<file path="src/rtl/dmem_port_arbiter.sv">
// Data-port arbiter between CPU load/store and a DMA master; CPU has priority,
// a starvation counter forces a one-cycle DMA slot. Optional stats: ARB_STAT_EN.
module dmem_port_arbiter #(
    parameter int DWIDTH   = 32,
    parameter int AWIDTH   = 12,
    parameter int MAX_WAIT = 4
) (
    input  logic              clk,
    input  logic              reset,
    input  logic              cpu_req,
    input  logic              cpu_we,
    input  logic [31:0]       cpu_addr,
    input  logic [DWIDTH-1:0] cpu_wdata,
    input  logic [3:0]        cpu_be,
    output logic [DWIDTH-1:0] cpu_rdata,
    output logic              cpu_stall,
    input  logic              dma_req,
    input  logic              dma_we,
    input  logic [31:0]       dma_addr,
    input  logic [DWIDTH-1:0] dma_wdata,
    input  logic [3:0]        dma_be,
    output logic              dma_gnt,
    output logic              dma_rvalid,
    output logic [DWIDTH-1:0] dma_rdata,
    output logic [AWIDTH-1:0] mem_addr,
    output logic              mem_we,
    output logic [3:0]        mem_be,
    output logic [DWIDTH-1:0] mem_wdata,
    input  logic [DWIDTH-1:0] mem_rdata
`ifdef ARB_STAT_EN
    ,
    output logic [31:0]       stat_stall_cnt,
    output logic [31:0]       stat_dma_cnt
`endif
);

    typedef enum logic {S_CPU, S_FORCE} state_t;
    typedef enum logic [1:0] {OWN_NONE = 2'd0, OWN_CPU = 2'd1, OWN_DMA = 2'd2} owner_t;

    // Last denied cycle before the count would reach MAX_WAIT.
    localparam logic [3:0] LP_WAIT_LAST = 4'(MAX_WAIT - 1);

    state_t      r_state;
    state_t      w_state_nxt;
    owner_t      r_rd_owner;
    owner_t      w_owner_nxt;
    logic [3:0]  r_wait_cnt;
    logic [3:0]  w_wait_nxt;
    logic        w_cpu_gnt;
    logic        w_dma_gnt;
    logic        w_unused;

    assign w_unused = ^{cpu_addr[31:AWIDTH+2], cpu_addr[1:0],
                        dma_addr[31:AWIDTH+2], dma_addr[1:0]};

    // NOTE: every signal gets a default before the case so no latch is inferred.
    always_comb begin
        w_state_nxt = S_CPU;
        w_cpu_gnt   = 1'b0;
        w_dma_gnt   = 1'b0;
        cpu_stall   = 1'b0;
        unique case (r_state)
            S_CPU: begin
                w_cpu_gnt = cpu_req;
                w_dma_gnt = dma_req & ~cpu_req;
                if (dma_req && !w_dma_gnt && (r_wait_cnt == LP_WAIT_LAST))
                    w_state_nxt = S_FORCE;
            end
            S_FORCE: begin
                w_dma_gnt = 1'b1;
                cpu_stall = cpu_req;
            end
            default: w_state_nxt = S_CPU;
        endcase
        // Reset forces every output low immediately, not just at the next edge.
        if (reset) begin
            w_state_nxt = S_CPU;
            w_cpu_gnt   = 1'b0;
            w_dma_gnt   = 1'b0;
            cpu_stall   = 1'b0;
        end
    end

    always_comb begin
        if (!dma_req || w_dma_gnt || (w_state_nxt == S_FORCE))
            w_wait_nxt = 4'd0;
        else
            w_wait_nxt = r_wait_cnt + 4'd1;
    end

    always_comb begin
        mem_addr    = '0;
        mem_we      = 1'b0;
        mem_be      = 4'h0;
        mem_wdata   = '0;
        w_owner_nxt = OWN_NONE;
        if (w_cpu_gnt) begin
            mem_addr    = cpu_addr[AWIDTH+1:2];
            mem_we      = cpu_we;
            mem_be      = cpu_be;
            mem_wdata   = cpu_wdata;
            w_owner_nxt = cpu_we ? OWN_NONE : OWN_CPU;
        end else if (w_dma_gnt) begin
            mem_addr    = dma_addr[AWIDTH+1:2];
            mem_we      = dma_we;
            mem_be      = dma_be;
            mem_wdata   = dma_wdata;
            w_owner_nxt = dma_we ? OWN_NONE : OWN_DMA;
        end
    end

    // NOTE: sequential state uses non-blocking assignments so all registers
    // sample the same pre-edge values.
    always_ff @(posedge clk or posedge reset) begin
        if (reset) begin
            r_state    <= S_CPU;
            r_wait_cnt <= 4'd0;
            r_rd_owner <= OWN_NONE;
        end else begin
            r_state    <= w_state_nxt;
            r_wait_cnt <= w_wait_nxt;
            r_rd_owner <= w_owner_nxt;
        end
    end

    assign dma_gnt    = w_dma_gnt;
    assign cpu_rdata  = mem_rdata;
    assign dma_rdata  = mem_rdata;
    assign dma_rvalid = (r_rd_owner == OWN_DMA);

`ifdef ARB_STAT_EN
    always_ff @(posedge clk or posedge reset) begin
        if (reset) begin
            stat_stall_cnt <= 32'd0;
            stat_dma_cnt   <= 32'd0;
        end else begin
            if (cpu_stall) stat_stall_cnt <= stat_stall_cnt + 32'd1;
            if (w_dma_gnt) stat_dma_cnt   <= stat_dma_cnt + 32'd1;
        end
    end
`endif

endmodule

</file>
<file path="config.mk">
export PLATFORM = asap7
export DESIGN_NAME = dmem_port_arbiter
export DESIGN_NICKNAME = d
export VERILOG_FILES = /design/src/rtl/dmem_port_arbiter.sv
export SDC_FILE = /design/constraint.sdc
export NUM_CORES = 1
export LEC_CHECK = 0
export BUFFER_PORTS_ARGS = -buffer_cell BUFx2_ASAP7_75t_R
export CAP_MARGIN = 30
export CORE_AREA = 0.5 0.5 9.4 9.6
export CORNER = BC
export CTS_CLUSTER_SIZE = 25
export DETAILED_ROUTE_END_ITERATION = 8
export DIE_AREA = 0 0 9.9 10.1
export GPL_ROUTABILITY_DRIVEN = 0
export PLACE_DENSITY = 0.71
export SKIP_CTS_REPAIR_TIMING = 1
export SYNTH_ARGS = -nofsm -noshare
export SYNTH_HDL_FRONTEND = slang
export SYNTH_SLANG_ARGS = --single-unit
</file>
<file path="constraint.sdc">
# times in ps, capacitances in fF
create_clock -name clk -period 376 [get_ports clk]
set_input_delay 112.8 -clock clk [delete_from_list [all_inputs] [get_ports clk]]
set_output_delay 112.8 -clock clk [all_outputs]
set_load 5 [all_outputs]
</file>
==> run summary, run 1 <==
The run finished with clean final reports. The largest net degree at the start of global routing is 60. The total count of max-transition violations in the final report is 0. The number of nets in the layout is approximately 420. Row generation in the floorplan step produced 33 rows. Once detail routing completed, the nets flagged for antenna violations numbered 0. The count of input and output buffers is 153. The final count of hold timing violations is 0. Once routing completed, OpenROAD measured the worst setup slack at around 17 ps. The initial core utilization came out at about 22%. BUFx2_ASAP7_75t_R is the most common cell in the netlist.

The proportion of netlist area held by the largest area contributor came out at about a third. The wire length per cell came out at between 1.5 and 2 um. The utilization after layout is a little under a third. The count of endpoints failing setup in the final report came out at 0. The clock passes through at most 2 buffers. The first-iteration detailed-routing DRC count is 55. The root buffer cell chosen for the clock tree is BUFx2_ASAP7_75t_R. The sequential fraction of the synthesis area came out at around 16%. In this run the count of I/O pins placed on the die edge is 290. CTS built an H-tree with a depth of 1.

The routed wire length is roughly 570 um. After detailed routing, the number of remaining DRC violations is 0. The overall die area came out at 100 um^2. The M4 wire length came out at approximately 120 um. After synthesis the cells add up to 17.1 um^2. Of all nets on the critical path, the largest fanout is 52.

The power density relative to cell area is around 5100 nW/um^2. The via count of the first global-routing pass is between 1500 and 2000. Sorting the synthesized cells by how often they occur yields BUFx2_ASAP7_75t_R (69), AO32x1_ASAP7_75t_R (49), DFFASRHQNx1_ASAP7_75t_R (7).

The detailed-route via count is 2042. The highest metal layer with signal wires is M6. The post-synthesis area per instance came out at approximately 0.10 um^2. The worst-margin pin slew is between 80 and 90 ps. Setup repair after global routing left no endpoint under its margin. STA classifies the critical path startpoint as an input pin. In the synthesized netlist the async set-or-reset flop fraction comes to 100%.

Clock latency on the worst-skew pair, taken at its later pin, is roughly 27 ps. The worst setup path is captured at a primary output. The M2 wire length is approximately 170 um. The synthesized netlist contains 21 unique library cells.

The detailed-placement wirelength estimate is approximately 450 um. The share of layout cells above drive strength 1 came out at between 60% and 70%. The placeable core area came out at just under 80 um^2. The critical path in this run is classified as in -> out. After clock tree synthesis, the clock-pin slew on the worst setup and hold paths is about 11 ps. The gate count of the mapped netlist is about 160.

AO32x1_ASAP7_75t_R takes more of the synthesized area than any other cell. Among all flip-flop cells after synthesis, the most frequent one is DFFASRHQNx1_ASAP7_75t_R. Dividing the detail-routed via count by the number of cells gives around 6.5. The path category of the worst min-delay check is reg -> reg. The number of search-and-repair iterations in the first detailed-routing pass is 3.

For this design, the sink count on the clock tree is 7. The post-placement setup slack came out at between 30 and 40 ps. Detailed routing placed a total of between 200 and 250 um of wire on M3.

The post-route clock period utilization came out at 95.4%. The total global routing track utilization is 6.46%. The flip-flop and latch count after synthesis came out at 7. The fmax came out at ~2800 MHz. The remaining global-route overflow is 0. IR analysis of the VDD net gives a maximum drop of about 0.87 mV. The total inserted antenna cells is 0. Data arrives at the worst endpoint at between 200 and 250 ps. The time the worst path needs with I/O delays and setup is roughly 360 ps.

STA puts the critical path data required time at around 260 ps. The number of warning messages in the yosys log came out at 1. The tightest slew margin relative to the limit is a little under three quarters. In the post-synthesis netlist, the biggest area contributors are AO32x1_ASAP7_75t_R (33%), BUFx2_ASAP7_75t_R (29%), DFFASRHQNx1_ASAP7_75t_R (16%). The first global-routing pass estimated ~860 um of wire. Max-cap violations in this run came to 0. The number of CTS-inserted buffers is 3. The aggregate negative setup slack is 0 ps. TritonCTS built the clock tree. The leakage power summed over all cells came out at ~13 nW.

The die boundary width is ~9.9 um. The clock tree skew after final layout is approximately 1.7 ps. The die boundary height came out at 10.1 um. The area growth from synthesis to layout came out at 45.2%.
-- layout make-up --
class | instances | area [um^2]
Sequential cell | 7 | 2.65
Tap cell | 66 | 1.92
Inverter | 6 | 0.306
Clock buffer | 4 | 0.292
Timing Repair Buffer | 155 | 11.4
Fill cell | 379 | 54.1
Multi-Input combinational cell | 70 | 7.90
Tie cell | 7 | 0.306
-- cell families after synthesis --
group                     synth area share, %
buffers and inverters                    38.0
AOI/OAI and AO/OA                        35.8
and+or+nand+nor                          8.53
DFF                                      15.5
xor gates and xnor gates                 1.88
other                                   0.256
-- state kept, by name (all words and copies together), names as in the netlist --
signal / count
r_rd_owner: 2
r_wait_cnt: 4
r_state: 1
-- worst max-delay path: stages --
cell	delay (ps)
BUFx2_ASAP7_75t_R	13
INVx3_ASAP7_75t_R	6
AND3x4_ASAP7_75t_R	32
AO32x1_ASAP7_75t_R	39
BUFx2_ASAP7_75t_R	20
-- cell usage in the layout (no fill, tap or decap), drive strengths merged, types with 2 or more instances in the layout --
cell,instances
BUF,159
AO32,49
DFFASRHQN,7
TIEHI,7
INV,6
AND2,5
AND3,5
NOR2,2
XOR2,2
AO21,2
-- metal layers --
metal	vias to the layer above	GRT usage, %
M1	727	-
M4	157	5.37
M2	913	12.5
M7	-	0
M3	220	11.2
M6	0	1.01
M5	25	2.45
-- stage by stage --
| step | power [W] | hold slack [ps] | area, um^2 | std cells |
|---|---|---|---|---|
| 2_1_floorplan | 0.000105 | 47.8 | 17.4 | 169 |
| 3_3_place_gp | 0.000103 | 49.3 | 24.5 | 311 |
| 3_5_place_dp | 0.000103 | 50.5 | 24.5 | 311 |
| 4_1_cts | 0.000127 | 51.0 | 24.8 | 315 |
| 5_1_grt | 0.000131 | 51.9 | 24.8 | 315 |
| 6_report | 0.000127 | 51.0 | 24.8 | 315 |
-- path summary, 6_finish.rpt --
path,cells past startpoint,slack (ps),endpoint,start
max,5,17,mem_wdata[3],reset
min,1,51,r_wait_cnt[0],r_wait_cnt[0]
max reg2reg,2,232,r_state,r_state
min reg2reg,1,51,r_wait_cnt[0],r_wait_cnt[0]
max in group asynchronous,3,255,r_rd_owner[0],reset
min in group asynchronous,3,106,r_state,reset
-- power by group --
part           switching [W]  leakage [nW]  internal [W]
sequential        0.00000101         0.722     0.0000182
combinational      0.0000436          11.9     0.0000401
clock              0.0000102         0.174     0.0000140
Power figures use the tool's default switching activity.
==> run 2, diff against run 1 <==
MAX_ROUTING_LAYER = M5   (was not set)
==> run 2 against run 1 <==
Against the previous run:
- register-to-register slack hardly changed
- critical endpoint unchanged
- sequential share of layout area is the same
- clock-buffer cell count is the same
- sequential power is essentially flat
- wire length rose by 0.52%
- combinational power about the same
==> run summary, run 2 (same netlist as run 1, synthesis figures left out) <==
The flow ran to the end, and the final reports show no timing, DRC or antenna violations. The number of buffers between clock root and the deepest sink came out at 2. The first-iteration detailed-routing DRC count came out at between 50 and 60.

The register with the highest flop count is r_wait_cnt. The overall power of the completed layout is 0.000127 W. The detail route stage leaves a number of antenna-violating nets equal to 0.

The routed wire length came out at roughly 580 um. The clock-pin slew on the worst setup and hold paths came out at 11 ps. The clock tree skew after final layout came out at roughly 1.6 ps. At the pin with the least slew margin, the transition time is 94.2 ps.

The fmax came out at approximately 2800 MHz. Once layout is complete, the utilization of the core stands at between 30% and 40%. The later pin in the worst-skew pair is clocked with a latency of between 20 and 30 ps. The via count of the first global-routing pass came out at between 1500 and 2000.

The slack of the worst reg-to-reg path is between 200 and 250 ps. In the final layout, the registers with the most flip-flops are r_wait_cnt x4, r_rd_owner x2, r_state x1. The data required time at the worst endpoint came out at between 200 and 300 ps. Setup violations remaining at the end of the flow were counted as 0.

The worst hold path begins at r_wait_cnt[0]. The endpoint arrival time on the critical path is roughly 250 ps. The slack of the critical path came out at 16.1 ps.

The number of maximum-capacitance constraint violations came out at 0. The library cell used most frequently in the layout, excluding fill and tap cells, is BUFx2_ASAP7_75t_R. The worst hold path terminates at r_wait_cnt[0]. The total count of max-transition violations in the final report came out at 0.

The number of search-and-repair iterations in the first detailed-routing pass came out at 3. The worst flop-to-flop path startpoint is r_state. The area growth from synthesis to layout came out at 45.2%. The worst vdd rail ir drop is 0.869 mV.

The startpoint class of the critical path is an input pin. The detailed-route via count came out at slightly above 2000. Measured in cells, the most critical reg-to-reg path has a length of 2. The die is between 10 and 15 um tall.

Excluding fillers, the count of instances in the completed layout stands at between 300 and 400. The number of clock sinks came out at 7. The count of input and output buffers came out at between 150 and 200. The worst hold path belongs to the class reg -> reg. The first global-routing pass estimated about 870 um of wire. The worst register-to-register path ends at r_state. The wire length per cell is 1.83 um. The tightest slew margin relative to the limit came out at 70.6%. The library cells used most frequently in the layout, excluding fill and tap cells, are BUFx2_ASAP7_75t_R (157), AO32x1_ASAP7_75t_R (49), DFFASRHQNx1_ASAP7_75t_R (7), TIEHIx1_ASAP7_75t_R (7), AND2x2_ASAP7_75t_R (5). The critical path in this run is classified as in -> out. The endpoint class of the critical path is a primary output. The die is around 9.9 um wide. The share of layout cells above drive strength 1 came out at a little under 70%.

Counting I/O delays and the setup requirement, the final critical path takes 360 ps. The register with the most flip-flops in the layout has 4 of them. The detailed-route DRC error count came out at 0. The post-detailed-route via-to-cell ratio came out at ~6.5. The die covers roughly 100 um^2. The number of instances on the worst hold path came out at 1. The number of CTS-inserted buffers is 3. The maximum fanout encountered on the critical timing path came out at 52.

After layout, the worst path uses between 90% and 100% of the clock period. The row count is 33. Setup repair after global routing left no endpoint under its margin. TritonCTS built the clock tree.

The final count of hold timing violations came to 0. The remaining global-route overflow came out at 0. The total global routing track utilization came out at approximately 8.4%. The detailed-placement wirelength estimate is between 400 and 500 um. The total inserted antenna cells came out at 0. The placeable core area came out at between 70 and 80 um^2. The number of H-tree levels is 1.

Entering global routing, the biggest net connects 60 pins. The aggregate negative setup slack is 0 ps. The initial core utilization came out at a little over a fifth. The power density relative to cell area came out at 5120 nW/um^2. The number of placed cells counting well taps came out at 311.

The post-placement setup slack came out at roughly 32 ps. During I/O placement, the number of pins put on the boundary was 290. The number of nets in the layout came out at ~420. The tree is rooted in a BUFx2_ASAP7_75t_R.

The leakage power summed over all cells is about 13 nW.
==> run 2: cell counts in the layout (fill, tap and decap cells not counted) <==
No cell type changed its count.
==> run 2: power by group <==
part / internal [W] / switching [W]
clock network: 0.0000140 / 0.0000102
logic: 0.0000401 / 0.0000436
registers: 0.0000182 / 0.00000104
==> run 2: worst max-delay path by stage <==
stage	slack, ps	startpoint	end	cells after the start
finish	16	reset	mem_wdata[3]	5
global route	24	reset	mem_wdata[16]	5
CTS	32	cpu_req	mem_wdata[16]	6
detailed placement	32	cpu_req	mem_wdata[16]	6
global placement	34	reset	mem_wdata[21]	5
floorplan	69	reset	mem_addr[1]	4
==> run 2: cell type report <==
cell class              instances  area, um^2
fillers                       379        54.1
repair buffers                155        11.4
multi-input cells              70        7.90
flip-flops and latches          7        2.65
well taps                      66        1.92
inverters                       6       0.306
tie cells                       7       0.306
clock buffers                   4       0.292
==> run 2: metrics by stage <==
stage | hold WS (ps) | instance area, um^2
floorplan | 47.8 | 17.4
global placement | 49.3 | 24.5
detailed placement | 50.5 | 24.5
CTS | 51.0 | 24.8
global route | 51.9 | 24.8
finish | 51.4 | 24.8
==> run 2: metal layers <==
layer	vias to the layer above	global-route usage (%)	wire, um
M1	727	-	-
M2	929	12.2	175
M3	216	10.5	208
M4	182	6.34	124
M5	0	3.31	67
M6	0	-	0
M7	-	-	0
==> run 2: worst max-delay path: stages <==
cell,delay [ps]
BUFx2_ASAP7_75t_R,13
INVx3_ASAP7_75t_R,6
AND3x4_ASAP7_75t_R,30
AO32x1_ASAP7_75t_R,39
BUFx2_ASAP7_75t_R,20
==> run 3, diff against run 2 <==
BUFFER_PORTS_ARGS = not set   (was -buffer_cell BUFx2_ASAP7_75t_R)
CORE_AREA = 0.5 0.5 9.6 9.8   (was 0.5 0.5 9.4 9.6)
DIE_AREA = 0 0 10.1 10.3   (was 0 0 9.9 10.1)
DONT_BUFFER_PORTS = 1   (was not set)
PLACE_DENSITY = not set   (was 0.71)
==> run 3 against run 2 <==
Against the previous run:
- flip-flop and latch count stayed put
- critical path type unchanged
- critical path depth is 2 lower
- highest routed layer unchanged
- combinational power is 44% lower
==> run summary, run 3 (same netlist as run 1, synthesis figures left out) <==
The tightest slew margin relative to the limit is around 67%. The leakage power summed over all cells is 5.72 nW. The register with the most flip-flops in the layout has 4 of them. The number of search-and-repair iterations in the first detailed-routing pass is 4. The worst hold slack across all endpoints is 50.4 ps. The largest registers in the layout are r_wait_cnt x4, r_rd_owner x2, r_state x1.

The signal on the critical path passes through INVx3, BUFx3, AO32x1. The number of buffer and inverter instances along the worst setup path is 2. STA puts the critical path data required time at roughly 260 ps. The area growth from synthesis to layout is -19.9%. The final count of hold timing violations is 0. After floorplanning, the core was divided into 34 placement rows.

After filler insertion, the fill cell instance count of the layout stands at between 300 and 400. The register area came out at 2.65 um^2. Setup repair after global routing left no endpoint under its margin.

On the critical path, the stage with the largest delay is an instance of AO32x1_ASAP7_75t_R. The final layout contains routed wiring with a total length of 425 um. The number of H-tree levels came out at 1.

In this run the deepest clock path goes through 2 buffers. The total count of max-transition violations in the final report came out at 0. The run finished with clean final reports. The placeable core area came out at approximately 83 um^2. The post-route clock period utilization is about nine tenths.

The die boundary height came out at 10.3 um. The clock tree from TritonCTS is built. In this design, the stage delay of the slowest critical-path cell is 45 ps. The first-iteration detailed-routing DRC count is 18. The detailed-placement wirelength estimate came out at ~350 um. The post-placement setup slack came out at ~49 ps. The switching power is roughly 0.000046 W. The floorplan step defined a die boundary enclosing 104 um^2. The total inserted antenna cells came out at 0.

The worst-margin pin slew came out at between 100 and 150 ps. Global routing used between 5 and 6% of the available tracks across all layers. The critical setup path kind is in -> out.

The count of nets left with antenna violations after detail routing is 0. The clock-pin slew on the worst setup and hold paths is approximately 11 ps. The power density relative to cell area came out at between 6000 and 7000 nW/um^2.

The combinational power share is between 50% and 60%. After global routing the overflow that remains totals 0. Of the total power, the share spent switching nets is between 50% and 60%. The internal power is between 0.00004 and 0.00005 W. The fmax is approximately 3000 MHz.

The number of nets in the layout is approximately 270. The later pin in the worst-skew pair is clocked with a latency of about 27 ps. The worst vdd rail ir drop came out at ~0.65 mV. The register with the highest flop count is r_wait_cnt. The count of input and output buffers is 0. The detailed-route DRC error count came out at 0. The power share of the clock group came out at 26.7%.

The slack of the critical path came out at 43.5 ps. The number of clock sinks came out at 7. Between clock sinks in the finished design, the worst skew comes to around 1.1 ps.

Leaving out fill and tap cells, the most frequent cell in the layout is AO32x1_ASAP7_75t_R. The sequential fraction of design power came out at about a fifth. In this run the clock root is driven by a BUFx2_ASAP7_75t_R. The library cells used most frequently in the layout, excluding fill and tap cells, are AO32x1_ASAP7_75t_R (49), DFFASRHQNx1_ASAP7_75t_R (7), TIEHIx1_ASAP7_75t_R (7). For the final routed database, the setup TNS stands at 0 ps. The wire length per cell came out at ~2.6 um. The I/O pin total is just under 300.

The startpoint class of the critical path is an input pin. The number of maximum-capacitance constraint violations came out at 0. The endpoint arrival time on the critical path came out at 220 ps.

The via count of the first global-routing pass is ~1300. The routed design could run at a clock period as short as around 330 ps. The maximum fanout encountered on the critical timing path came out at 59. The utilization after layout came out at 16.6%. The share of layout cells above drive strength 1 is between 10% and 20%.

In this design, the largest share of critical-path delay is due to compound AO/OA/AOI/OAI gates. The multi-input combinational cells in the finished layout cover a total of a little under 8 um^2. STA classifies the critical path endpoint as a primary output. Buffers inserted during clock tree synthesis total 3. Using the TritonRoute via totals, the vias-per-cell ratio works out to slightly above 8. Measured along the x axis, the die boundary spans around 10 um. The initial core utilization came out at approximately a fifth. The largest net degree at the start of global routing came out at 60.

The wire length of the first global-routing pass is 558 um. Across all layers, the routed design uses about 1400 vias. The count of endpoints failing setup in the final report is 0.

The min-delay analysis places its worst path in the category reg -> reg.
## run 3: cell type report
class                           instances  share of cell area [%]
Tie cell                                7                    2.23
Inverter                                6                    2.23
Tap cell                               68                    14.5
Multi-Input combinational cell         70                    57.7
Clock buffer                            4                    2.13
Sequential cell                         7                    19.4
Timing Repair Buffer                    3                    1.91
## run 3: power groups by stage
stage / Sequential (W) / Clock [W] / Combinational, W
after floorplan: 0.0000195 / 0 / 0.0000860
after global placement: 0.0000196 / 0 / 0.0000465
after detailed placement: 0.0000196 / 0 / 0.0000466
after CTS: 0.0000192 / 0.0000243 / 0.0000466
after global routing: 0.0000193 / 0.0000257 / 0.0000479
final: 0.0000192 / 0.0000240 / 0.0000466
## run 3: final timing paths
| path | cells past startpoint | startpoint | slack [ps] | to |
|---|---|---|---|---|
| worst max-delay path | 3 | reset | 44 | mem_wdata[16] |
| max in group asynchronous | 2 | reset | 255 | r_wait_cnt[3] |
| worst min register to register | 1 | r_wait_cnt[0] | 50 | r_wait_cnt[0] |
| min in group asynchronous | 2 | reset | 101 | r_rd_owner[0] |
| worst max register to register | 2 | r_state | 231 | r_state |
| worst min-delay path | 1 | r_wait_cnt[0] | 50 | r_wait_cnt[0] |
## run 3: metrics by stage
stage	power, W	cell area [um^2]	std cells
detailed placement	0.0000661	13.4	161
floorplan	0.000105	17.4	169
CTS	0.0000902	13.7	165
finish	0.0000897	13.7	165
global route	0.0000928	13.7	165
global placement	0.0000660	13.4	161
## run 3: routing by layer
metal	vias up	global-route usage, %	routed length [um]
M1	423	-	-
M2	570	6.61	112
M3	185	6.26	142
M4	180	4.27	104
M5	0	3.93	65
M6	0	-	0
M7	-	-	0
